===== src/rtl/uart_tx_pkg.sv =====
// uart_tx_pkg: baud encodings, FSM states and divisor helper shared by the UART TX core (PARITY state present only with UART_TX_PARITY_EN)
package uart_tx_pkg;

    localparam logic [1:0] BAUD_9600   = 2'd0;
    localparam logic [1:0] BAUD_38400  = 2'd1;
    localparam logic [1:0] BAUD_115200 = 2'd2;

`ifdef UART_TX_PARITY_EN
    typedef enum logic [2:0] {IDLE, START, DATA, PARITY, STOP} state_t;
`else
    typedef enum logic [2:0] {IDLE, START, DATA, STOP} state_t;
`endif

    // Reserved encoding 3 falls back to 9600 baud.
    function automatic logic [15:0] baud_div(input int unsigned clk_freq, input logic [1:0] sel);
        return 16'(clk_freq / (sel == BAUD_115200 ? 115200 : sel == BAUD_38400 ? 38400 : 9600));
    endfunction

endpackage


===== src/rtl/uart_tx_fifo.sv =====
// uart_tx_fifo: synchronous byte FIFO with wrap-bit pointers; a push into a full FIFO succeeds only alongside a pop
module uart_tx_fifo #(
    parameter int FIFO_DEPTH = 8
) (
    input  logic       clk,
    input  logic       rst,
    input  logic       push,
    input  logic       pop,
    input  logic [7:0] wdata,
    output logic [7:0] rdata,
    output logic       full,
    output logic       empty
);

    localparam int AW = $clog2(FIFO_DEPTH);
    localparam logic [AW:0] ONE = (AW + 1)'(1);

    logic [7:0] mem [FIFO_DEPTH];
    logic [AW:0] wr;
    logic [AW:0] rd;
    logic do_push;
    logic do_pop;

    assign do_pop  = pop & ~empty;
    assign do_push = push & (~full | do_pop);
    assign full    = (wr[AW] != rd[AW]) && (wr[AW-1:0] == rd[AW-1:0]);
    assign empty   = wr == rd;
    assign rdata   = mem[rd[AW-1:0]];

    // Pointer update; the extra top bit tells full from empty.
    always_ff @(posedge clk or posedge rst) begin
        if (rst) begin
            wr <= '0;
            rd <= '0;
        end else begin
            wr <= do_push ? wr + ONE : wr;
            rd <= do_pop ? rd + ONE : rd;
        end
    end

    // Storage needs no reset; contents are only read when non-empty.
    always_ff @(posedge clk) begin
        if (do_push) mem[wr[AW-1:0]] <= wdata;
    end

endmodule


===== src/rtl/uart_tx_core.sv =====
// uart_tx_core: UART transmitter with TX FIFO, prescaled baud timing and optional even parity (UART_TX_PARITY_EN)
module uart_tx_core
    import uart_tx_pkg::*;
#(
    parameter int unsigned CLK_FREQ   = 50000000,
    parameter int          FIFO_DEPTH = 8
) (
    input  logic       clk,
    input  logic       rst,
    input  logic       tx_en,
    input  logic [1:0] baud_sel,
    input  logic       two_stop,
    input  logic       lpm_en,
    input  logic [7:0] lpm_div,
    input  logic [7:0] wdata,
    input  logic       wvalid,
    output logic       txf,
    output logic       busy,
    output logic       ovf,
    output logic       tx_int,
    output logic       txd
);

    localparam logic [15:0] DIV0 = baud_div(CLK_FREQ, BAUD_9600);
    localparam logic [15:0] DIV1 = baud_div(CLK_FREQ, BAUD_38400);
    localparam logic [15:0] DIV2 = baud_div(CLK_FREQ, BAUD_115200);

    state_t      state;
    logic [7:0]  shreg;
    logic [2:0]  bidx;
    logic [7:0]  pre;
    logic [15:0] cnt;
    logic [15:0] div_q;
    logic [7:0]  lpm_q;
    logic        two_q;
    logic        stop2;
    logic [7:0]  rdata;
    logic        empty;
    logic        pop;
    logic        tick;
`ifdef UART_TX_PARITY_EN
    logic        par;
`endif

    assign pop  = (state == IDLE) & tx_en & ~empty;
    assign tick = (pre == lpm_q) && (cnt == div_q - 16'd1);
    assign busy = (state != IDLE) | ~empty;

    uart_tx_fifo #(.FIFO_DEPTH(FIFO_DEPTH)) u_fifo (
        .clk   (clk),
        .rst   (rst),
        .push  (wvalid),
        .pop   (pop),
        .wdata (wdata),
        .rdata (rdata),
        .full  (txf),
        .empty (empty)
    );

    // A push is dropped only when full and nothing leaves the FIFO that cycle.
    always_ff @(posedge clk or posedge rst) begin
        if (rst) ovf <= 1'b0;
        else     ovf <= wvalid & txf & ~pop;
    end

    // Frame FSM with prescaler and bit counter; txd and tx_int are registered.
    always_ff @(posedge clk or posedge rst) begin
        if (rst) begin
            state  <= IDLE;
            txd    <= 1'b1;
            tx_int <= 1'b0;
            shreg  <= '0;
            bidx   <= '0;
            pre    <= '0;
            cnt    <= '0;
            div_q  <= DIV0;
            lpm_q  <= '0;
            two_q  <= 1'b0;
            stop2  <= 1'b0;
`ifdef UART_TX_PARITY_EN
            par    <= 1'b0;
`endif
        end else begin
            tx_int <= 1'b0;
            pre    <= (pre == lpm_q) ? 8'd0 : pre + 8'd1;
            cnt    <= (pre != lpm_q) ? cnt : (cnt == div_q - 16'd1) ? 16'd0 : cnt + 16'd1;
            case (state)
                IDLE: begin
                    pre <= '0;
                    cnt <= '0;
                    if (pop) begin
                        shreg <= rdata;
                        div_q <= baud_sel == BAUD_115200 ? DIV2 : baud_sel == BAUD_38400 ? DIV1 : DIV0;
                        lpm_q <= lpm_en ? lpm_div : 8'd0;
                        two_q <= two_stop;
`ifdef UART_TX_PARITY_EN
                        par   <= ^rdata;
`endif
                        state <= START;
                        txd   <= 1'b0;
                    end
                end
                START: begin
                    if (tick) begin
                        state <= DATA;
                        txd   <= shreg[0];
                        bidx  <= '0;
                    end
                end
                DATA: begin
                    if (tick) begin
                        shreg <= shreg >> 1;
                        txd   <= shreg[1];
                        bidx  <= bidx + 3'd1;
                        if (bidx == 3'd7) begin
`ifdef UART_TX_PARITY_EN
                            state <= PARITY;
                            txd   <= par;
`else
                            state <= STOP;
                            txd   <= 1'b1;
                            stop2 <= 1'b0;
`endif
                        end
                    end
                end
`ifdef UART_TX_PARITY_EN
                PARITY: begin
                    if (tick) begin
                        state <= STOP;
                        txd   <= 1'b1;
                        stop2 <= 1'b0;
                    end
                end
`endif
                STOP: begin
                    if (tick) begin
                        if (two_q && !stop2) begin
                            stop2 <= 1'b1;
                        end else begin
                            state  <= IDLE;
                            tx_int <= empty;
                        end
                    end
                end
                default: state <= IDLE;
            endcase
        end
    end

endmodule


===== config.mk =====
export PLATFORM = asap7
export DESIGN_NAME = uart_tx_core
export DESIGN_NICKNAME = d
export VERILOG_FILES = /design/src/rtl/uart_tx_pkg.sv /design/src/rtl/uart_tx_fifo.sv /design/src/rtl/uart_tx_core.sv
export SDC_FILE = /design/constraint.sdc
export NUM_CORES = 1
export LEC_CHECK = 0
export ABC_AREA = 1
export BUFFER_PORTS_ARGS = -buffer_cell BUFx4_ASAP7_75t_R
export CORE_AREA = 1.2 1.2 15.6 15.8
export CORNER = BC
export DETAILED_ROUTE_END_ITERATION = 7
export DIE_AREA = 0 0 16.8 17
export GPL_TIMING_DRIVEN = 0
export PLACE_DENSITY = 0.7
export REMOVE_ABC_BUFFERS = 1
export SYNTH_ARGS = -nofsm -noshare
export SYNTH_HDL_FRONTEND = slang
export SYNTH_SLANG_ARGS = --single-unit
export TNS_END_PERCENT = 5

===== constraint.sdc =====
# times in ps, capacitances in fF
create_clock -name clk -period 390 [get_ports clk]
set_input_delay 97.5 -clock clk [delete_from_list [all_inputs] [get_ports clk]]
set_output_delay 97.5 -clock clk [all_outputs]
set_load 5 [all_outputs]

===== asap7_excerpts/config.mk =====
# Some lines of asap7/config.mk
# A value set with ?= is a default, which the design's own settings replace.
export DONT_USE_CELLS          = *x1p*_ASAP7* *xp*_ASAP7*
export DONT_USE_CELLS          += SDF* ICG*
export IO_PLACER_H             ?= M4
export IO_PLACER_V             ?= M5
export PLACE_DENSITY ?= 0.60
export MIN_ROUTING_LAYER       ?= M2
export MIN_CLK_ROUTING_LAYER   ?= M4
export MAX_ROUTING_LAYER       ?= M7

===== asap7_excerpts/tech.lef =====
# Some lines of asap7/lef/asap7_tech_1x_201209.lef
LAYER M1
  TYPE ROUTING ;
  DIRECTION VERTICAL ;
  PITCH 0.036 ;
  WIDTH 0.018 ;
END M1
LAYER M2
  TYPE ROUTING ;
  DIRECTION HORIZONTAL ;
  WIDTH 0.018 ;
  PITCH 0.045 0.036 ;
END M2
LAYER M3
  TYPE ROUTING ;
  DIRECTION VERTICAL ;
  PITCH 0.036 ;
  WIDTH 0.018 ;
END M3
LAYER M4
  TYPE ROUTING ;
  DIRECTION HORIZONTAL ;
  PITCH 0.048 ;
  WIDTH 0.024 ;
END M4
LAYER M5
  TYPE ROUTING ;
  DIRECTION VERTICAL ;
  PITCH 0.048 ;
  WIDTH 0.024 ;
END M5
LAYER M6
  TYPE ROUTING ;
  DIRECTION HORIZONTAL ;
  PITCH 0.064 ;
  WIDTH 0.032 ;
END M6
LAYER M7
  TYPE ROUTING ;
  DIRECTION VERTICAL ;
  PITCH 0.064 ;
  WIDTH 0.032 ;
  TYPE ROUTING ;
  DIRECTION VERTICAL ;
END M7
# Some lines of asap7/lef/asap7sc7p5t_28_R_1x_220121a.lef
SITE asap7sc7p5t
  CLASS CORE ;
  SIZE 0.054 BY 0.270 ;
END asap7sc7p5t

===== asap7_excerpts/setRC.tcl =====
# Some lines of asap7/setRC.tcl
# kohm/um and fF/um, for estimates until the routed wires are extracted.
set_layer_rc -layer M2 -resistance 4.62311E-02 -capacitance 1.84542E-01
set_layer_rc -layer M3 -resistance 3.63251E-02 -capacitance 1.53955E-01
set_layer_rc -layer M4 -resistance 2.03083E-02 -capacitance 1.89434E-01
set_layer_rc -layer M5 -resistance 1.93005E-02 -capacitance 1.71593E-01
set_layer_rc -layer M6 -resistance 1.18619E-02 -capacitance 1.76146E-01
set_layer_rc -layer M7 -resistance 1.25311E-02 -capacitance 1.47030E-01
set_wire_rc -signal -resistance 3.23151E-02 -capacitance 1.73323E-01
set_wire_rc -clock -resistance 5.13971E-02 -capacitance 1.44549E-01

===== asap7_excerpts/cells.lib =====
/* Parts of the Liberty data used for synthesis and timing (excerpt, values as in the source).
   Cells: for some kinds of gate, the type with the most instances after synthesis of run 1. It also
   covers part of the worst setup path after layout of run 1. Some of that path's arcs have their
   delay table, with only the index points near the path's slews and loads. Of an arc's conditions,
   only those that set its delay on the path are kept. The other tables are samples, cut to their
   first index points. All files have the units and conditions of the first. Other cells, attributes
   and tables are omitted. */
/* asap7/lib/NLDM/asap7sc7p5t_AO_RVT_FF_nldm_211120.lib.gz */
library (asap7sc7p5t_AO_RVT_FF_nldm_211120) {
  delay_model : table_lookup;
  capacitive_load_unit (1,ff);
  leakage_power_unit : "1pW";
  time_unit : "1ps";
  voltage_unit : "1V";
  nom_temperature : 0;
  nom_voltage : 0.77;
  operating_conditions (PVT_0P77V_0C) {
    process : 1;
    temperature : 0;
    voltage : 0.77;
  }
  cell (AO21x1_ASAP7_75t_R) {
    area : 0.08748;
    leakage_power () {
      value : 82.0151;
    }
    pin (Y) {
      direction : output;
      function : "(A1 * A2) + (B)";
      max_capacitance : 46.08;
    }
    pin (A1) {
      direction : input;
      capacitance : 0.620008;
      rise_capacitance : 0.620008;
      fall_capacitance : 0.611597;
    }
    pin (A2) {
      direction : input;
      capacitance : 0.634173;
      rise_capacitance : 0.634173;
      fall_capacitance : 0.634001;
    }
    pin (B) {
      direction : input;
      capacitance : 0.634463;
      rise_capacitance : 0.626818;
      fall_capacitance : 0.634463;
    }
  }
}
/* asap7/lib/NLDM/asap7sc7p5t_INVBUF_RVT_FF_nldm_220122.lib.gz */
library (asap7sc7p5t_INVBUF_RVT_FF_nldm_211120) {
  lu_table_template (delay_template_7x7_x1) {
    variable_1 : input_net_transition;
    variable_2 : total_output_net_capacitance;
  }
  cell (BUFx4_ASAP7_75t_R) {
    area : 0.10206;
    pin (Y) {
      direction : output;
      function : "A";
      max_capacitance : 184.32;
      timing () {
        related_pin : "A";
        timing_sense : positive_unate;
        timing_type : combinational;
        cell_rise (delay_template_7x7_x1) {
          index_1 ("5, 10, 20");
          index_2 ("2.88, 5.76");
          values ( \
            "17.9418, 20.6091", \
            "19.4929, 22.2241", \
            "22.6094, 25.2545" \
          );
        }
      }
    }
    pin (A) {
      direction : input;
      capacitance : 0.581966;
      rise_capacitance : 0.581966;
      fall_capacitance : 0.581489;
    }
  }
  cell (INVx1_ASAP7_75t_R) {
    area : 0.04374;
    leakage_power () {
      value : 32.6162;
    }
    pin (Y) {
      direction : output;
      function : "!A";
      max_capacitance : 46.08;
      timing () {
        related_pin : "A";
        timing_sense : negative_unate;
        timing_type : combinational;
        cell_fall (delay_template_7x7_x1) {
          index_1 ("5, 10, 20, 40");
          index_2 ("0.72, 1.44, 2.88");
          values ( \
            "4.69356, 6.37879, 9.72935", \
            "5.91043, 7.93671, 11.3697", \
            "7.4414, 10.1602, 14.3589", \
            "9.35102, 13.0167, 18.6943" \
          );
        }
      }
    }
    pin (A) {
      direction : input;
      capacitance : 0.683716;
      rise_capacitance : 0.683678;
      fall_capacitance : 0.683716;
    }
  }
}
/* asap7/lib/NLDM/asap7sc7p5t_OA_RVT_FF_nldm_211120.lib.gz */
library (asap7sc7p5t_OA_RVT_FF_nldm_211120) {
  power_lut_template (power_template_7x7_x1) {
    variable_1 : input_transition_time;
    variable_2 : total_output_net_capacitance;
  }
  cell (OAI21x1_ASAP7_75t_R) {
    area : 0.11664;
    leakage_power () {
      value : 91.5746;
    }
    pin (Y) {
      direction : output;
      function : "(!A1 * !A2) + (!B)";
      max_capacitance : 46.08;
      internal_power () {
        related_pin : "B";
        when : "(!A1 * A2)";
        rise_power (power_template_7x7_x1) {
          index_1 ("5, 10, 20");
          index_2 ("0.72, 1.44, 2.88");
          values ( \
            "0.448331, 0.457, 0.469057", \
            "0.437945, 0.443176, 0.454229", \
            "0.438069, 0.442039, 0.446175" \
          );
        }
      }
    }
    pin (A1) {
      direction : input;
      capacitance : 1.23921;
      rise_capacitance : 1.23921;
      fall_capacitance : 1.22492;
    }
    pin (A2) {
      direction : input;
      capacitance : 1.07892;
      rise_capacitance : 1.07761;
      fall_capacitance : 1.07892;
    }
    pin (B) {
      direction : input;
      capacitance : 1.37889;
      rise_capacitance : 1.37827;
      fall_capacitance : 1.37889;
    }
  }
}
/* asap7/lib/NLDM/asap7sc7p5t_SIMPLE_RVT_FF_nldm_211120.lib.gz */
library (asap7sc7p5t_SIMPLE_RVT_FF_nldm_250407) {
  lu_table_template (delay_template_7x7) {
    variable_1 : input_net_transition;
    variable_2 : total_output_net_capacitance;
  }
  cell (NAND2x1_ASAP7_75t_R) {
    area : 0.08748;
    cell_leakage_power : 73.0228;
    leakage_power () {
      value : 73.0228;
    }
    pin (Y) {
      direction : output;
      function : "(!A) + (!B)";
      max_capacitance : 46.08;
      timing () {
        related_pin : "B";
        timing_sense : negative_unate;
        timing_type : combinational;
        cell_rise (delay_template_7x7) {
          index_1 ("5, 10, 20");
          index_2 ("0.72, 1.44");
          values ( \
            "6.22961, 8.31209", \
            "7.80387, 9.91639", \
            "10.0462, 12.84" \
          );
        }
      }
    }
    pin (A) {
      direction : input;
      capacitance : 1.07898;
      rise_capacitance : 1.07898;
      fall_capacitance : 1.04531;
    }
    pin (B) {
      direction : input;
      capacitance : 1.08055;
      rise_capacitance : 1.07894;
      fall_capacitance : 1.08055;
    }
  }
  cell (NOR2x1_ASAP7_75t_R) {
    area : 0.08748;
    cell_leakage_power : 45.8729;
    leakage_power () {
      value : 45.8729;
    }
    pin (Y) {
      direction : output;
      function : "(!A * !B)";
      max_capacitance : 46.08;
    }
    pin (A) {
      direction : input;
      capacitance : 1.08944;
      rise_capacitance : 1.05275;
      fall_capacitance : 1.08944;
    }
    pin (B) {
      direction : input;
      capacitance : 1.10419;
      rise_capacitance : 1.10419;
      fall_capacitance : 1.10223;
    }
  }
  cell (XNOR2x1_ASAP7_75t_R) {
    area : 0.17496;
    pin (Y) {
      direction : output;
      function : "(A * B) + (!A * !B)";
      max_capacitance : 46.08;
      timing () {
        related_pin : "A";
        timing_sense : positive_unate;
        timing_type : combinational;
        when : "B";
        cell_fall (delay_template_7x7) {
          index_1 ("80, 160, 320");
          index_2 ("1.44, 2.88, 5.76");
          values ( \
            "28.2472, 31.4364, 37.3874", \
            "35.6837, 39.1145, 45.1784", \
            "45.9236, 49.7268, 56.0381" \
          );
        }
      }
    }
    pin (A) {
      direction : input;
      capacitance : 1.68122;
      rise_capacitance : 1.63658;
      fall_capacitance : 1.68122;
    }
    pin (B) {
      direction : input;
      capacitance : 1.69924;
      rise_capacitance : 1.68495;
      fall_capacitance : 1.69924;
    }
  }
}
/* asap7/lib/NLDM/asap7sc7p5t_SEQ_RVT_FF_nldm_220123.lib */
library (asap7sc7p5t_SEQ_RVT_FF_nldm_220123) {
  lu_table_template (delay_template_7x7) {
    variable_1 : input_net_transition;
    variable_2 : total_output_net_capacitance;
  }
  cell (DFFASRHQNx1_ASAP7_75t_R) {
    area : 0.37908;
    pin (QN) {
      direction : output;
      function : "IQN";
      max_capacitance : 46.08;
      timing () {
        related_pin : "CLK";
        timing_sense : non_unate;
        timing_type : rising_edge;
        cell_fall (delay_template_7x7) {
          index_1 ("10, 20, 40");
          index_2 ("11.52, 23.04");
          values ( \
            "73.4601, 101.169", \
            "76.2625, 103.966", \
            "80.4174, 108.155" \
          );
        }
      }
    }
    pin (CLK) {
      direction : input;
      capacitance : 0.503152;
      rise_capacitance : 0.503152;
      fall_capacitance : 0.502958;
    }
    pin (D) {
      direction : input;
      capacitance : 0.623429;
      rise_capacitance : 0.623429;
      fall_capacitance : 0.620511;
    }
    pin (RESETN) {
      direction : input;
      capacitance : 0.802909;
      rise_capacitance : 0.802909;
      fall_capacitance : 0.800303;
    }
    pin (SETN) {
      direction : input;
      capacitance : 1.16446;
      rise_capacitance : 1.16211;
      fall_capacitance : 1.16446;
    }
    ff (IQN,IQNN) {
      clear : "!SETN";
      clocked_on : "CLK";
      next_state : "!D";
      preset : "!RESETN";
    }
  }
}

# Word-level counts from Yosys, hierarchy flattened
# Memories as Yosys holds them, arrays and structs flattened.
# Cells that the tools add are included.
# op_classes
order_cmp	0
div_mod_pow	0
mux	36
n_eq_ne	20
n_mul	0
shifts	0
reduce_logical	16
bitwise_logic	11
add_sub_neg	6
# op_table
operator	count
$mux 16	3
$mux 8	5
$mux 13	2
$mux 3	8
$add 16x1->16 const B	1
$eq 16x16->1	1
$ne 2x2->1 const B	8
$pmux 8 s2	1
$sub 16x1->16 const B	1
$mux 1	13
$pmux 3 s4	1
$add 4x1->4 const B	2
$add 8x1->8 const B	1
$eq 8x8->1	1
$ne 8x8->1	1
$and 1x1->1	6
$eq 3x2->1 const B	2
$pmux 3 s2	1
$reduce_and 3->1	2
$reduce_and 6->1	1
$reduce_bool 2->1	3
$reduce_bool 3->1	2
$reduce_and 5->1	1
$eq 4x4->1	1
other kinds (16)	21
# word_totals
n_memories	1
regBits	75
latch_bits	0
out_inout_bits	5
romBits	0
in_bits	24
wordCells	104
ramBits	64
# mem_list
name	depth	width	rd	rd_clocked_by_memory_dff	write_ports	line_no	text
u_fifo.mem	8	8	1	0	1	uart_tx_fifo.sv:18	logic [7:0] mem [FIFO_DEPTH];

# Depth between registers and ports, before layout
# Gate-level depths: netlist of run 1.
# logic_depth
depth_word	8
ltp_mapped	13
ltp_nobuf	11

# Modules after synthesis
# From an unflattened synthesis of run 1, not the netlist that was laid out.
# hier_totals
cells_unflattened	893
hier_area_um2	120.737
# by_module_without_submodules
mod	area_each_um2	seq_area_each_um2	instances	cells_each
uart_tx_fifo	70.159	21.695	1	527
uart_tx_core	50.578	20.849	1	366

# Worst setup path after synthesis of run 1
# OpenSTA, ideal clock, no wires.
# synth_timing
path_kind	reg2out
from	register u_fifo.rd[0]
to	output port busy
arrival_ps	138.2
required_time_ps	292.5
slack_ps	154.3
stages_incl_launch_ff	8
path_buffers	1
cell_sequence	DFFASRHQNx1 -> BUFx6f -> XNOR2x1 -> NAND3x2 -> INVx2 -> NAND2x1 -> INVx1 -> NAND2x1
# synth_between
elab_chain_cells	3
# synth_rtl
item	line_no	text
start: declaration	uart_tx_fifo.sv:20	logic [AW:0] rd;
start signal: assignment	uart_tx_fifo.sv:37	rd <= do_pop ? rd + ONE : rd;
$eq 4x4->1	uart_tx_fifo.sv:27	assign empty = wr == rd;
$not 1->1	uart_tx_core.sv:47	assign busy = (state != IDLE) | ~empty;
$or 1x1->1	uart_tx_core.sv:47	
end: declaration	uart_tx_core.sv:18	output logic busy,
# Every way passes these cells.

# Final worst setup path of run 1
# Ends and elaborated chain as after synthesis.

# Cells and area after synthesis of run 1, for the excerpt's cell types
# synth_cells_by_type
cell	count	area_um2
INVx1	93	4.068
AO21x1	82	7.173
NAND2x1	79	6.911
OAI21x1	67	7.815
NOR2x1	67	5.861
DFFASRHQNx1	63	23.882
XNOR2x1	7	1.225
types not in the excerpt (34)	288	44.746
total	746	101.681

# Cell delays on the worst setup path of the routed design of run 1
# With extracted wires. A load is pins plus wire; the timer also models wire resistance, so a delay can differ from the table's value at that load.
# layout_path_start
path_kind	reg2out
launch_clk_at_ps	61.6
# layout_path_arcs
cell	arc	edge_in_out	wire_delay_in_ps	input_transition_ps	load_fF	cell_delay_ps	t_out_ps
DFFASRHQNx1	CLK to QN	rise to fall	0.0	11.6	15.83	81.8	143.4
XNOR2x1	A to Y	fall to fall	0.8	94.6	2.58	32.1	176.3
NAND3x2	C to Y	fall to rise	0.2	28.0	4.09	22.3	198.8
INVx2	A to Y	rise to fall	0.3	25.6	2.31	9.4	208.5
NAND2x1	B to Y	fall to rise	0.1	11.7	0.79	8.4	216.9
INVx1	A to Y	rise to fall	0.1	12.2	1.81	9.3	226.3
NAND2x1	B to Y	fall to rise	0.1	12.1	0.99	9.1	235.5
BUFx4	A to Y	rise to rise	0.1	13.6	5.25	22.6	258.3
# layout_capture
arrival_ps	258.8
required_time_ps	292.5
slack_ps	33.7

==> results of run 1 <==
==> registers in the layout, indices dropped and copies added, names as in the netlist, 2 cells and up <==
| signal | flops |
|---|---|
| bidx | 3 |
| cnt | 16 |
| div_q | 5 |
| lpm_q | 8 |
| pre | 8 |
| shreg | 8 |
| state | 2 |
| u_fifo.mem | 64 |
| u_fifo.rd | 4 |
| u_fifo.wr | 4 |
==> report_power, final <==
group / internal, mW / switching (mW)
combinational: 0.573 / 0.740
sequential: 0.788 / 0.182
clock: 0.322 / 0.235
total: 1.68 / 1.16
==> routing by layer <==
| metal | track usage | part of all wire |
|---|---|---|
| M7 | 0 | 0 |
| M6 | 0 | 0 |
| M5 | 0.0164 | 0.014 |
| M4 | 0.0212 | 0.056 |
| M3 | 0.180 | 0.54 |
| M2 | 0.182 | 0.39 |
==> cells by family (layout without fill, tap and decap cells) <==
| group | count (synthesis) | count (layout) | synth area share |
|---|---|---|---|
| simple gates | 233 | 233 | 0.223 |
| compound gates | 227 | 227 | 0.236 |
| buf+inv | 130 | 164 | 0.0767 |
| flops | 127 | 127 | 0.418 |
| xor+xnor | 28 | 28 | 0.0453 |
| other cells | 1 | 63 | 0.000430 |
==> placed cells by master, fill, tap and decap left out, drive strengths merged, types with 2 or more instances in the layout <==
cell	count
AND2	11
AND3	33
AND4	8
AO21	82
AO22	3
AOI21	30
BUF	51
CKINVDC	2
DFFASRHQN	63
DFFHQN	64
INV	111
NAND2	92
NAND3	7
NOR2	71
NOR3	3
OA21	34
OA211	2
OA22	5
OAI21	67
OR3	3
OR4	3
TIEHI	63
XNOR2	15
XOR2	13
==> through the flow <==
stage	hold WS, ps	instance area [µm²]
after floorplan	33.5	101
after global placement	34.3	107
after detailed placement	34.7	107
after CTS	35.0	113
after global routing	36.1	114
final	35.3	114
==> Yosys cell counts, types with 2 or more instances <==
master and number:
INVx1_ASAP7_75t_R 93, AO21x1_ASAP7_75t_R 82, NAND2x1_ASAP7_75t_R 79, NOR2x1_ASAP7_75t_R 67, OAI21x1_ASAP7_75t_R 67, DFFHQNx1_ASAP7_75t_R 64
DFFASRHQNx1_ASAP7_75t_R 63, OA21x2_ASAP7_75t_R 34, AND3x1_ASAP7_75t_R 33, AOI21x1_ASAP7_75t_R 30, NAND2x2_ASAP7_75t_R 13, BUFx2_ASAP7_75t_R 12
XOR2x2_ASAP7_75t_R 12, AND2x2_ASAP7_75t_R 9, AND4x1_ASAP7_75t_R 8, BUFx6f_ASAP7_75t_R 8, XNOR2x2_ASAP7_75t_R 8, INVx2_ASAP7_75t_R 7
XNOR2x1_ASAP7_75t_R 7, BUFx3_ASAP7_75t_R 5, NAND3x1_ASAP7_75t_R 5, OA22x2_ASAP7_75t_R 5, NOR2x2_ASAP7_75t_R 4, AO22x1_ASAP7_75t_R 3
NOR3x1_ASAP7_75t_R 3, OR3x1_ASAP7_75t_R 3, OR4x1_ASAP7_75t_R 3, AND2x4_ASAP7_75t_R 2, BUFx12f_ASAP7_75t_R 2, BUFx4f_ASAP7_75t_R 2
NAND3x2_ASAP7_75t_R 2, OA211x2_ASAP7_75t_R 2
==> worst reg2reg max path: stages, from the launching register on <==
cell,delay [ps]
DFFASRHQNx1_ASAP7_75t_R,83
INVx2_ASAP7_75t_R,58
NOR2x1_ASAP7_75t_R,46
INVx1_ASAP7_75t_R,33
OA22x2_ASAP7_75t_R,28
AOI21x1_ASAP7_75t_R,12
OAI21x1_ASAP7_75t_R,12
OAI21x1_ASAP7_75t_R,10
NOR2x1_ASAP7_75t_R,14
AOI21x1_ASAP7_75t_R,10
==> worst max-delay path by stage <==
stage                             startpoint                   end  slack (ps)  cells after the start
finish              u_fifo.rd[0]$_DFFE_PP0P_                  busy          34                      7
global route        u_fifo.rd[0]$_DFFE_PP0P_                  busy          24                      7
CTS                 u_fifo.rd[0]$_DFFE_PP0P_                  busy          -3                      7
detailed placement  u_fifo.rd[0]$_DFFE_PP0P_  shreg[2]$_DFFE_PP0P_         -17                      9
global placement    u_fifo.rd[0]$_DFFE_PP0P_  shreg[2]$_DFFE_PP0P_         -15                      9
floorplan           u_fifo.rd[0]$_DFFE_PP0P_  shreg[2]$_DFFE_PP0P_          60                      9
==> cell type report <==
class	instances	area, µm²	share of cell area
Clock inverter	12	1.59	0.0140
Tap cell	106	3.09	0.0272
Multi-Input combinational cell	488	51.3	0.451
Timing Repair Buffer	31	3.65	0.0321
Tie cell	63	2.76	0.0242
Inverter	101	4.59	0.0404
Clock buffer	20	4.16	0.0366
Sequential cell	127	42.5	0.374
==> repair_timing <==
| action | CTS | global route |
|---|---|---|
| resized for setup | 1 | 0 |
| setup endpoints to repair | 6 | 1 |
| hold endpoints to repair | 0 | 0 |
| hold buffers | 0 | 0 |
| setup buffers | 0 | 1 |
==> impl_metrics.prom, run 1 <==
# TYPE chip_impl_metric gauge
chip_impl_metric{name="wl_per_cell",unit="µm"} 1.98
chip_impl_metric{name="boundaryPins",unit=""} 29
chip_impl_metric{name="setup-tns-final",unit="ps"} 0
chip_impl_metric{name="die-area",unit="µm²"} 286
chip_impl_info{name="timing.hold.worst.class",value="reg2reg"} 1
chip_impl_info{name="outcome",value="finished, final reports clean"} 1
chip_impl_metric{name="cellLeakagePower",unit="nW"} 59.8
chip_impl_metric{name="req_time_crit_path",unit="ps"} 293
chip_impl_metric{name="fin_crit",unit="ps"} 356
chip_impl_metric{name="clock-sinks",unit=""} 127
chip_impl_metric{name="netlist.area_leader.share",unit=""} 0.235
chip_impl_metric{name="clock.fmax",unit="MHz"} 2810
chip_impl_info{name="critical_path_cell_sequence",value="XNOR2x1, NAND3x2, INVx2, NAND2x1, INVx1, NAND2x1, BUFx4"} 1
chip_impl_metric{name="die_height",unit="µm"} 17
chip_impl_metric{name="die-width",unit="µm"} 16.8
chip_impl_metric{name="postLayoutSetupSlackWorst",unit="ps"} 33.7
chip_impl_metric{name="max_slew_margin",unit=""} 0.573
chip_impl_metric{name="clk_slew_on_worst_s_h_paths",unit="ps"} 12
chip_impl_metric{name="cts_max_level",unit=""} 4
chip_impl_metric{name="num_rows",unit=""} 53
chip_impl_info{name="worst_setup_path_start_kind",value="register"} 1
chip_impl_metric{name="pin_count_of_the_biggest_net_entering_global_routing",unit=""} 35
chip_impl_metric{name="total_power",unit="mW"} 2.84
chip_impl_metric{name="m4WireLength",unit="µm"} 105
chip_impl_metric{name="max_cap_violations",unit=""} 0
chip_impl_metric{name="timing.critical_path.slowest_cell_delay",unit="ps"} 82
chip_impl_info{name="hold_path.startpoint",value="u_fifo.mem[2][2]$_DFFE_PP_"} 1
chip_impl_metric{name="clk_latency",unit="ps"} 63
chip_impl_metric{name="tritoncts.num_buffers",unit=""} 17
chip_impl_metric{name="layout-drive-gt1-share",unit=""} 0.197
chip_impl_metric{name="skew",unit="ps"} 4.28
chip_impl_info{name="netlist.top_cell.by_area",value="DFFASRHQNx1_ASAP7_75t_R"} 1
chip_impl_metric{name="route.m3.wl",unit="µm"} 1010
chip_impl_metric{name="worst_slew_pin_slew",unit="ps"} 137
chip_impl_metric{name="wire_length_on_m2",unit="µm"} 738
chip_impl_metric{name="maximum_fanout_along_the_worst_path",unit=""} 14
chip_impl_metric{name="cp.buffers_inverters",unit=""} 3
chip_impl_metric{name="power.density",unit="nW/µm²"} 25000
chip_impl_metric{name="firstDrtPassIters",unit=""} 4
chip_impl_metric{name="dp.final_hpwl",unit="µm"} 1330
chip_impl_metric{name="ys_async_sr_fraction",unit=""} 0.496
chip_impl_metric{name="ys_warns",unit=""} 1
chip_impl_info{name="root_buffer",value="BUFx4_ASAP7_75t_R"} 1
chip_impl_metric{name="worst_ep_arrival_time",unit="ps"} 259
chip_impl_metric{name="postSynthCellCount",unit=""} 746
chip_impl_metric{name="core-area",unit="µm²"} 205
chip_impl_metric{name="place.detailed.instances",unit=""} 914
chip_impl_metric{name="finalHoldViolCount",unit=""} 0
chip_impl_metric{name="synth-seq-cells",unit=""} 127
chip_impl_metric{name="ff2ff_path_depth",unit=""} 9
chip_impl_metric{name="detailedRoute.firstIterationViolations",unit=""} 113
chip_impl_info{name="rsz0062_at_grt",value="no"} 1
chip_impl_metric{name="grt_pass1_wl",unit="µm"} 3040
chip_impl_info{name="synth_flop_cell",value="DFFHQNx1_ASAP7_75t_R"} 1
chip_impl_info{name="r2r_start",value="u_fifo.rd[0]$_DFFE_PP0P_"} 1
chip_impl_metric{name="final_core_util",unit=""} 0.555
chip_impl_metric{name="netlist_area",unit="µm²"} 102
chip_impl_metric{name="setup_violations",unit=""} 0
chip_impl_metric{name="grt_overflow_total",unit=""} 0
chip_impl_info{name="worstSetupEndpointType",value="primary output"} 1
chip_impl_metric{name="reg2reg_setup_slack",unit="ps"} 70
chip_impl_metric{name="antenna_left",unit=""} 0
chip_impl_info{name="clock_tree_from_tritoncts",value="done"} 1
chip_impl_metric{name="drc",unit=""} 0
chip_impl_metric{name="drv_slew",unit=""} 0
chip_impl_metric{name="routed-via-count",unit=""} 6493
chip_impl_metric{name="area_growth",unit="%"} 11.8
chip_impl_info{name="rr_endpoint",value="shreg[4]$_DFFE_PP0P_"} 1
chip_impl_info{name="worst_path_dominant_cell_family",value="flip-flops"} 1
chip_impl_metric{name="grt_pass1_vias",unit=""} 6262
chip_impl_metric{name="start_util",unit=""} 0.497
chip_impl_metric{name="synth.distinct_cells",unit=""} 41
chip_impl_info{name="yosys-top-cells-area",value="DFFASRHQNx1_ASAP7_75t_R 23%, DFFHQNx1_ASAP7_75t_R 18%, OAI21x1_ASAP7_75t_R 7.7%"} 1
chip_impl_info{name="cpMostUsedCell",value="NAND2x1_ASAP7_75t_R"} 1
chip_impl_metric{name="bufs_on_longest_clock_path",unit=""} 2
chip_impl_metric{name="postSynthAreaPerCell",unit="µm²"} 0.136
chip_impl_metric{name="gp_congestion",unit=""} 0.558
chip_impl_info{name="critical_path.slowest_cell",value="DFFASRHQNx1_ASAP7_75t_R"} 1
chip_impl_metric{name="n_fill_cell",unit=""} 1020
chip_impl_metric{name="ir_worst_vdd",unit="V"} 0.00674
chip_impl_metric{name="vias_per_cell",unit=""} 6.85
chip_impl_metric{name="dpl_worst_slack",unit="ps"} -17.4
chip_impl_metric{name="routed_wl",unit="µm"} 1880
chip_impl_metric{name="synth-seq-area-share",unit=""} 0.418
chip_impl_metric{name="nets",unit=""} 853
chip_impl_metric{name="final_cells",unit=""} 948
chip_impl_info{name="hold-path-endpoint",value="u_fifo.mem[2][2]$_DFFE_PP_"} 1
chip_impl_metric{name="buffer_ports.inserted",unit=""} 28
chip_impl_metric{name="groute.usage.overall",unit=""} 0.0826
chip_impl_info{name="critPathKind",value="reg2out"} 1
chip_impl_metric{name="worstHoldPathCells",unit=""} 1
chip_impl_metric{name="min_period_over_period",unit=""} 0.914
chip_impl_metric{name="inserted_diodes",unit=""} 0
Note: power is estimated with default switching activity, not from simulation.
==> run 2, diff against run 1 <==
- CELL_PAD_IN_SITES_DETAIL_PLACEMENT: not set -> 0
- CELL_PAD_IN_SITES_GLOBAL_PLACEMENT: not set -> 1
- PLACE_DENSITY: 0.7 -> 0.82
==> impl_metrics.prom, run 2 (synthesized netlist as in run 1, its figures left out) <==
# TYPE chip_impl_metric gauge
chip_impl_info{name="outcome",value="finished, final reports clean"} 1
chip_impl_metric{name="cellLeakagePower",unit="nW"} 58.9
chip_impl_metric{name="worst_slew_pin_slew",unit="ps"} 138
chip_impl_metric{name="vias_per_cell",unit=""} 6.78
chip_impl_metric{name="clock-sinks",unit=""} 127
chip_impl_metric{name="timing.critical_path.slowest_cell_delay",unit="ps"} 84
chip_impl_metric{name="clock.fmax",unit="MHz"} 2780
chip_impl_info{name="worst_setup_path_start_kind",value="register"} 1
chip_impl_metric{name="core-area",unit="µm²"} 205
chip_impl_info{name="layout.cells.most_common_list",value="91 x INVx1_ASAP7_75t_R, 82 x AO21x1_ASAP7_75t_R, 79 x NAND2x1_ASAP7_75t_R, 67 x NOR2x1_ASAP7_75t_R, 67 x OAI21x1_ASAP7_75t_R"} 1
chip_impl_info{name="mostFrequentLayoutCell",value="INVx1_ASAP7_75t_R"} 1
chip_impl_metric{name="num_rows",unit=""} 53
chip_impl_info{name="critical_path_cell_sequence",value="XNOR2x1, NAND3x2, INVx2, NAND2x1, INVx1, NAND2x1, BUFx4"} 1
chip_impl_metric{name="skew",unit="ps"} 3.90
chip_impl_metric{name="seq_power_share",unit=""} 0.346
chip_impl_metric{name="inserted_diodes",unit=""} 0
chip_impl_metric{name="routed-via-count",unit=""} 6420
chip_impl_metric{name="boundaryPins",unit=""} 29
chip_impl_info{name="critical_path.slowest_cell",value="DFFASRHQNx1_ASAP7_75t_R"} 1
chip_impl_info{name="worstSetupEndpointType",value="primary output"} 1
chip_impl_metric{name="largest_register_ffs",unit=""} 64
chip_impl_info{name="critPathKind",value="reg2out"} 1
chip_impl_metric{name="min_period_over_period",unit=""} 0.923
chip_impl_metric{name="pin_count_of_the_biggest_net_entering_global_routing",unit=""} 37
chip_impl_metric{name="setup-tns-final",unit="ps"} 0
chip_impl_metric{name="grt_pass1_vias",unit=""} 6157
chip_impl_metric{name="buffer_ports.inserted",unit=""} 28
chip_impl_metric{name="power.combinational.fraction",unit=""} 0.465
chip_impl_metric{name="finalHoldViolCount",unit=""} 0
chip_impl_metric{name="power.density",unit="nW/µm²"} 24900
chip_impl_metric{name="max_cap_violations",unit=""} 0
chip_impl_metric{name="power_report.internal_total",unit="mW"} 1.66
chip_impl_metric{name="detailedRoute.firstIterationViolations",unit=""} 109
chip_impl_metric{name="max_slew_margin",unit=""} 0.568
chip_impl_metric{name="route.m3.wl",unit="µm"} 997
chip_impl_metric{name="netSwitchingPower",unit="mW"} 1.14
chip_impl_info{name="cpMostUsedCell",value="NAND2x1_ASAP7_75t_R"} 1
chip_impl_info{name="clock_tree_from_tritoncts",value="done"} 1
chip_impl_metric{name="clk_latency",unit="ps"} 62
chip_impl_metric{name="die-width",unit="µm"} 16.8
chip_impl_metric{name="n_fill_cell",unit=""} 1020
chip_impl_metric{name="m4WireLength",unit="µm"} 111
chip_impl_metric{name="bufs_on_longest_clock_path",unit=""} 2
chip_impl_metric{name="req_time_crit_path",unit="ps"} 293
chip_impl_metric{name="worst_ep_arrival_time",unit="ps"} 263
chip_impl_metric{name="dp.final_hpwl",unit="µm"} 1340
chip_impl_metric{name="layout-drive-gt1-share",unit=""} 0.196
chip_impl_info{name="timing.hold.worst.class",value="reg2reg"} 1
chip_impl_metric{name="start_util",unit=""} 0.497
chip_impl_metric{name="firstDrtPassIters",unit=""} 4
chip_impl_metric{name="cts_max_level",unit=""} 4
chip_impl_metric{name="fin_crit",unit="ps"} 360
chip_impl_info{name="root_buffer",value="BUFx4_ASAP7_75t_R"} 1
chip_impl_metric{name="groute.usage.overall",unit=""} 0.0825
chip_impl_metric{name="die-area",unit="µm²"} 286
chip_impl_metric{name="maximum_fanout_along_the_worst_path",unit=""} 14
chip_impl_metric{name="wire_length_on_m2",unit="µm"} 722
chip_impl_metric{name="postLayoutSetupSlackWorst",unit="ps"} 29.9
chip_impl_metric{name="drc",unit=""} 0
chip_impl_metric{name="nets",unit=""} 852
chip_impl_metric{name="tritoncts.num_buffers",unit=""} 17
chip_impl_metric{name="clk_slew_on_worst_s_h_paths",unit="ps"} 12
chip_impl_metric{name="grt_overflow_total",unit=""} 0
chip_impl_info{name="highest_layer",value="M5"} 1
chip_impl_metric{name="area_growth",unit="%"} 10.8
chip_impl_info{name="rsz0062_at_grt",value="no"} 1
chip_impl_metric{name="setup_violations",unit=""} 0
chip_impl_metric{name="die_height",unit="µm"} 17
chip_impl_metric{name="power.share.switching",unit=""} 0.407
chip_impl_metric{name="gp_congestion",unit=""} 0.568
chip_impl_metric{name="drv_slew",unit=""} 0
chip_impl_metric{name="wl_per_cell",unit="µm"} 1.96
chip_impl_metric{name="clock_share_of_power",unit=""} 0.189
chip_impl_metric{name="ir_worst_vdd",unit="V"} 0.00699
chip_impl_metric{name="antenna_left",unit=""} 0
chip_impl_metric{name="grt_pass1_wl",unit="µm"} 3030
chip_impl_metric{name="routed_wl",unit="µm"} 1860
chip_impl_metric{name="dpl_worst_slack",unit="ps"} -20.8
[run 2: cell count changes in the layout (fill, tap and decap cells not counted)]
cell,before,now
BUFx4f_ASAP7_75t_R,1,2
BUFx12_ASAP7_75t_R,1,2
INVx5_ASAP7_75t_R,3,1
BUFx24_ASAP7_75t_R,1,0
BUFx16f_ASAP7_75t_R,2,1
INVx3_ASAP7_75t_R,4,7
CKINVDCx5p33_ASAP7_75t_R,2,0
[run 2: worst max-delay path, delay by kind of cell (launching register included)]
| kind | cells | cell delay (ps) |
|---|---|---|
| xor gates and xnor gates | 1 | 33 |
| buffers and inverters | 3 | 41 |
| DFF | 1 | 84 |
| and+or+nand+nor | 3 | 40 |
[run 2: repair_timing]
item	4_1_cts	5_1_grt
hold buffers	0	0
setup buffers	0	1
setup endpoints to repair	7	5
resized for setup	1	0
[run 2: metal layers]
metal,track usage,vias up
M7,0,-
M6,0,0
M5,0.0147,0
M4,0.0225,32
M3,0.182,270
M2,0.179,3600
M1,-,2518
[run 2: area by class of cell]
type,instances,area [µm²],area share
inverters,101,4.59,0.0408
well taps,106,3.09,0.0274
clock buffers,21,4.07,0.0361
tie cells,63,2.76,0.0245
clock inverters,11,0.962,0.00854
flip-flops and latches,127,42.5,0.378
repair buffers,30,3.32,0.0295
multi-input cells,488,51.3,0.455
[run 2: power groups by stage]
stage / Sequential, mW / Clock [mW] / Combinational [mW]
3_3_place_gp: 0.988 / 0 / 1.27
2_1_floorplan: 0.964 / 0 / 1.14
4_1_cts: 0.980 / 0.533 / 1.29
6_report: 0.970 / 0.529 / 1.30
5_1_grt: 0.984 / 0.550 / 1.36
3_5_place_dp: 0.991 / 0 / 1.29
[run 2: stage by stage]
step                      hold WS (ps)  power (mW)  cell area [µm²]  instances   util
after global routing              35.9        2.90              113        947  0.550
after CTS                         35.3        2.80              112        946  0.549
final                             35.2        2.80              113        947  0.550
after global placement            34.2        2.26              107        913  0.523
after floorplan                   33.5        2.11              101        779      -
after detailed placement          35.1        2.28              107        914  0.525
[run 2: worst paths after layout]
| check | start | end | slack (ps) | cells past startpoint |
|---|---|---|---|---|
| setup / recovery | u_fifo.rd[0]$_DFFE_PP0P_ | busy | 30 | 7 |
| setup reg to reg | u_fifo.rd[0]$_DFFE_PP0P_ | shreg[2]$_DFFE_PP0P_ | 40 | 9 |
| min in group asynchronous | rst | div_q[2]$_DFFE_PP0P_ | 69 | 2 |
| max in group asynchronous | rst | shreg[3]$_DFFE_PP0P_ | 254 | 3 |
| hold / removal | u_fifo.mem[2][2]$_DFFE_PP_ | u_fifo.mem[2][2]$_DFFE_PP_ | 35 | 1 |
| hold reg to reg | u_fifo.mem[2][2]$_DFFE_PP_ | u_fifo.mem[2][2]$_DFFE_PP_ | 35 | 1 |
==> run 3, diff against run 2 <==
- CORE_AREA: 1.2 1.2 15.6 15.8 -> 1.2 1.2 16.2 16.4
- DIE_AREA: 0 0 16.8 17 -> 0 0 17.4 17.6
- PLACE_DENSITY: 0.82 -> 0.8
- clock period: 390 -> 330 ps (I/O delays scaled with it)
==> impl_metrics.prom, run 3 (synthesized netlist as in run 1, its figures left out) <==
# TYPE chip_impl_metric gauge
chip_impl_info{name="outcome",value="finished, final reports clean"} 1
chip_impl_metric{name="tritoncts.num_buffers",unit=""} 17
chip_impl_info{name="critical_path_cell_sequence",value="XNOR2x1, NAND3x2, INVx2, NAND2x1, INVx1, NAND2x1, BUFx4"} 1
chip_impl_metric{name="finalHoldViolCount",unit=""} 0
chip_impl_metric{name="ff2ff_path_depth",unit=""} 10
chip_impl_info{name="worst_setup_path_start_kind",value="register"} 1
chip_impl_metric{name="groute.usage.overall",unit=""} 0.0749
chip_impl_metric{name="nets",unit=""} 863
chip_impl_metric{name="max_slew_margin",unit=""} 0.583
chip_impl_metric{name="drc",unit=""} 0
chip_impl_metric{name="firstDrtPassIters",unit=""} 3
chip_impl_metric{name="die-width",unit="µm"} 17.4
chip_impl_metric{name="clk_latency",unit="ps"} 64
chip_impl_metric{name="timing.critical_path.slowest_cell_delay",unit="ps"} 62
chip_impl_info{name="critical_path.slowest_cell",value="DFFASRHQNx1_ASAP7_75t_R"} 1
chip_impl_metric{name="vias_per_cell",unit=""} 6.61
chip_impl_metric{name="gp_congestion",unit=""} 0.556
chip_impl_info{name="timing.hold.worst.class",value="reg2reg"} 1
chip_impl_info{name="globalRoute.busiestLayer",value="M3"} 1
chip_impl_metric{name="die_height",unit="µm"} 17.6
chip_impl_metric{name="largest_register_ffs",unit=""} 64
chip_impl_info{name="layout.cells.most_common_list",value="91 x INVx1_ASAP7_75t_R, 82 x AO21x1_ASAP7_75t_R, 79 x NAND2x1_ASAP7_75t_R, 67 x NOR2x1_ASAP7_75t_R, 67 x OAI21x1_ASAP7_75t_R"} 1
chip_impl_metric{name="worst_slew_pin_slew",unit="ps"} 133
chip_impl_metric{name="start_util",unit=""} 0.458
chip_impl_metric{name="grt_util_m3",unit=""} 0.167
chip_impl_info{name="cpMostUsedCell",value="NAND2x1_ASAP7_75t_R"} 1
chip_impl_metric{name="layout-drive-gt1-share",unit=""} 0.207
chip_impl_metric{name="buffer_ports.inserted",unit=""} 28
chip_impl_metric{name="bufs_on_longest_clock_path",unit=""} 2
chip_impl_metric{name="area_growth",unit="%"} 14.5
chip_impl_info{name="critPathKind",value="reg2out"} 1
chip_impl_metric{name="cellLeakagePower",unit="nW"} 60.2
chip_impl_metric{name="n_fill_cell",unit=""} 1124
chip_impl_metric{name="clock-sinks",unit=""} 127
chip_impl_metric{name="grt_overflow_total",unit=""} 0
chip_impl_info{name="worst_path_dominant_cell_family",value="flip-flops"} 1
chip_impl_info{name="rsz0062_at_grt",value="no"} 1
chip_impl_metric{name="final_cells",unit=""} 962
chip_impl_metric{name="grt_pass1_wl",unit="µm"} 2980
chip_impl_metric{name="final_core_util",unit=""} 0.524
chip_impl_metric{name="routed-via-count",unit=""} 6356
chip_impl_metric{name="cp.buffers_inverters",unit=""} 3
chip_impl_metric{name="pin_count_of_the_biggest_net_entering_global_routing",unit=""} 36
chip_impl_metric{name="hold-worst-slack",unit="ps"} 35.0
chip_impl_metric{name="routed_wl",unit="µm"} 1780
chip_impl_metric{name="path_depth",unit=""} 7
chip_impl_metric{name="power.density",unit="nW/µm²"} 28900
chip_impl_metric{name="place.detailed.instances",unit=""} 918
chip_impl_metric{name="die-area",unit="µm²"} 306
chip_impl_metric{name="grt.m2_usage",unit=""} 0.161
chip_impl_metric{name="dp.final_hpwl",unit="µm"} 1300
chip_impl_metric{name="total_power",unit="mW"} 3.36
chip_impl_metric{name="grt_pass1_vias",unit=""} 6262
chip_impl_metric{name="core-area",unit="µm²"} 222
chip_impl_metric{name="m4_capacity_usage_during_global_routing",unit=""} 0.0158
chip_impl_metric{name="clock.fmax",unit="MHz"} 3160
chip_impl_metric{name="clk_slew_on_worst_s_h_paths",unit="ps"} 14
chip_impl_metric{name="worst_ep_arrival_time",unit="ps"} 234
chip_impl_metric{name="antenna_left",unit=""} 0
chip_impl_metric{name="setup_violations",unit=""} 0
chip_impl_info{name="mostFrequentLayoutCell",value="INVx1_ASAP7_75t_R"} 1
chip_impl_metric{name="detailedRoute.firstIterationViolations",unit=""} 122
chip_impl_info{name="root_buffer",value="BUFx4_ASAP7_75t_R"} 1
chip_impl_metric{name="boundaryPins",unit=""} 29
chip_impl_metric{name="maximum_fanout_along_the_worst_path",unit=""} 6
chip_impl_metric{name="postPlaceCellArea",unit="µm²"} 108
chip_impl_metric{name="wl_per_cell",unit="µm"} 1.85
chip_impl_metric{name="fin_crit",unit="ps"} 317
chip_impl_info{name="clock_tree_from_tritoncts",value="done"} 1
chip_impl_metric{name="cts_max_level",unit=""} 4
chip_impl_metric{name="max_cap_violations",unit=""} 0
chip_impl_metric{name="min_period_over_period",unit=""} 0.959
chip_impl_metric{name="ir_worst_vdd",unit="V"} 0.00732
chip_impl_metric{name="worstHoldPathCells",unit=""} 1
chip_impl_metric{name="num_rows",unit=""} 55
chip_impl_metric{name="skew",unit="ps"} 4.98
chip_impl_metric{name="inserted_diodes",unit=""} 0
chip_impl_metric{name="final_area",unit="µm²"} 116
chip_impl_metric{name="req_time_crit_path",unit="ps"} 248
chip_impl_info{name="worstSetupEndpointType",value="primary output"} 1
chip_impl_metric{name="drv_slew",unit=""} 0
-- run 3: cell types whose count changed in the layout (fill, tap and decap cells not counted), moves of 2 or more --
cell                      change
CKINVDCx6p67_ASAP7_75t_R      +4
BUFx3_ASAP7_75t_R            +10
CKINVDCx8_ASAP7_75t_R         +4
CKINVDCx5p33_ASAP7_75t_R      +4
BUFx4f_ASAP7_75t_R            -2
BUFx12_ASAP7_75t_R            -2
INVx3_ASAP7_75t_R             -7
-- run 3: final timing paths --
path	startpoint	endpoint	slack [ps]
max	u_fifo.rd[1]$_DFFE_PP0P_	busy	13
min	u_fifo.mem[2][2]$_DFFE_PP_	u_fifo.mem[2][2]$_DFFE_PP_	35
max reg2reg	u_fifo.rd[0]$_DFFE_PP0P_	shreg[4]$_DFFE_PP0P_	41
min reg2reg	u_fifo.mem[2][2]$_DFFE_PP_	u_fifo.mem[2][2]$_DFFE_PP_	35
max in group asynchronous	rst	div_q[6]$_DFFE_PP1P_	201
min in group asynchronous	rst	lpm_q[7]$_DFFE_PP0P_	44
-- run 3: metrics by stage --
| stage | setup WS (ps) | setup TNS, ps |
|---|---|---|
| floorplan | 0.467 | 0 |
| global placement | -73.6 | -478 |
| detailed placement | -74.1 | -503 |
| CTS | -19.7 | -19.7 |
| global route | 3.34 | 0 |
| finish | 13.5 | 0 |
-- run 3: report_power, final --
group	internal (mW)	leakage, nW	switching (mW)
Combinational	0.693	38.8	0.879
Sequential	0.930	16.6	0.196
Clock	0.335	4.87	0.326
Total	1.96	60.2	1.40
-- run 3: layer usage --
metal	share of wire	wire [µm]
M2	0.40	705
M3	0.54	964
M4	0.050	89
M5	0.014	25
M6	0	0
M7	0	0
-- run 3: layout make-up --
type	instances	area [µm²]	area share
repair buffers	41	4.34	0.0373
multi-input cells	488	51.3	0.441
clock buffers	17	3.37	0.0289
flip-flops and latches	127	42.5	0.365
tie cells	63	2.76	0.0237
well taps	110	3.21	0.0276
inverters	101	4.59	0.0395
clock inverters	15	4.30	0.0369
-- run 3: repair_timing --
item                       4_1_cts  5_1_grt
setup buffers                    6        6
pin swaps                        0        0
resized for setup                1        0
hold buffers                     0        0
setup endpoints to repair       31        3
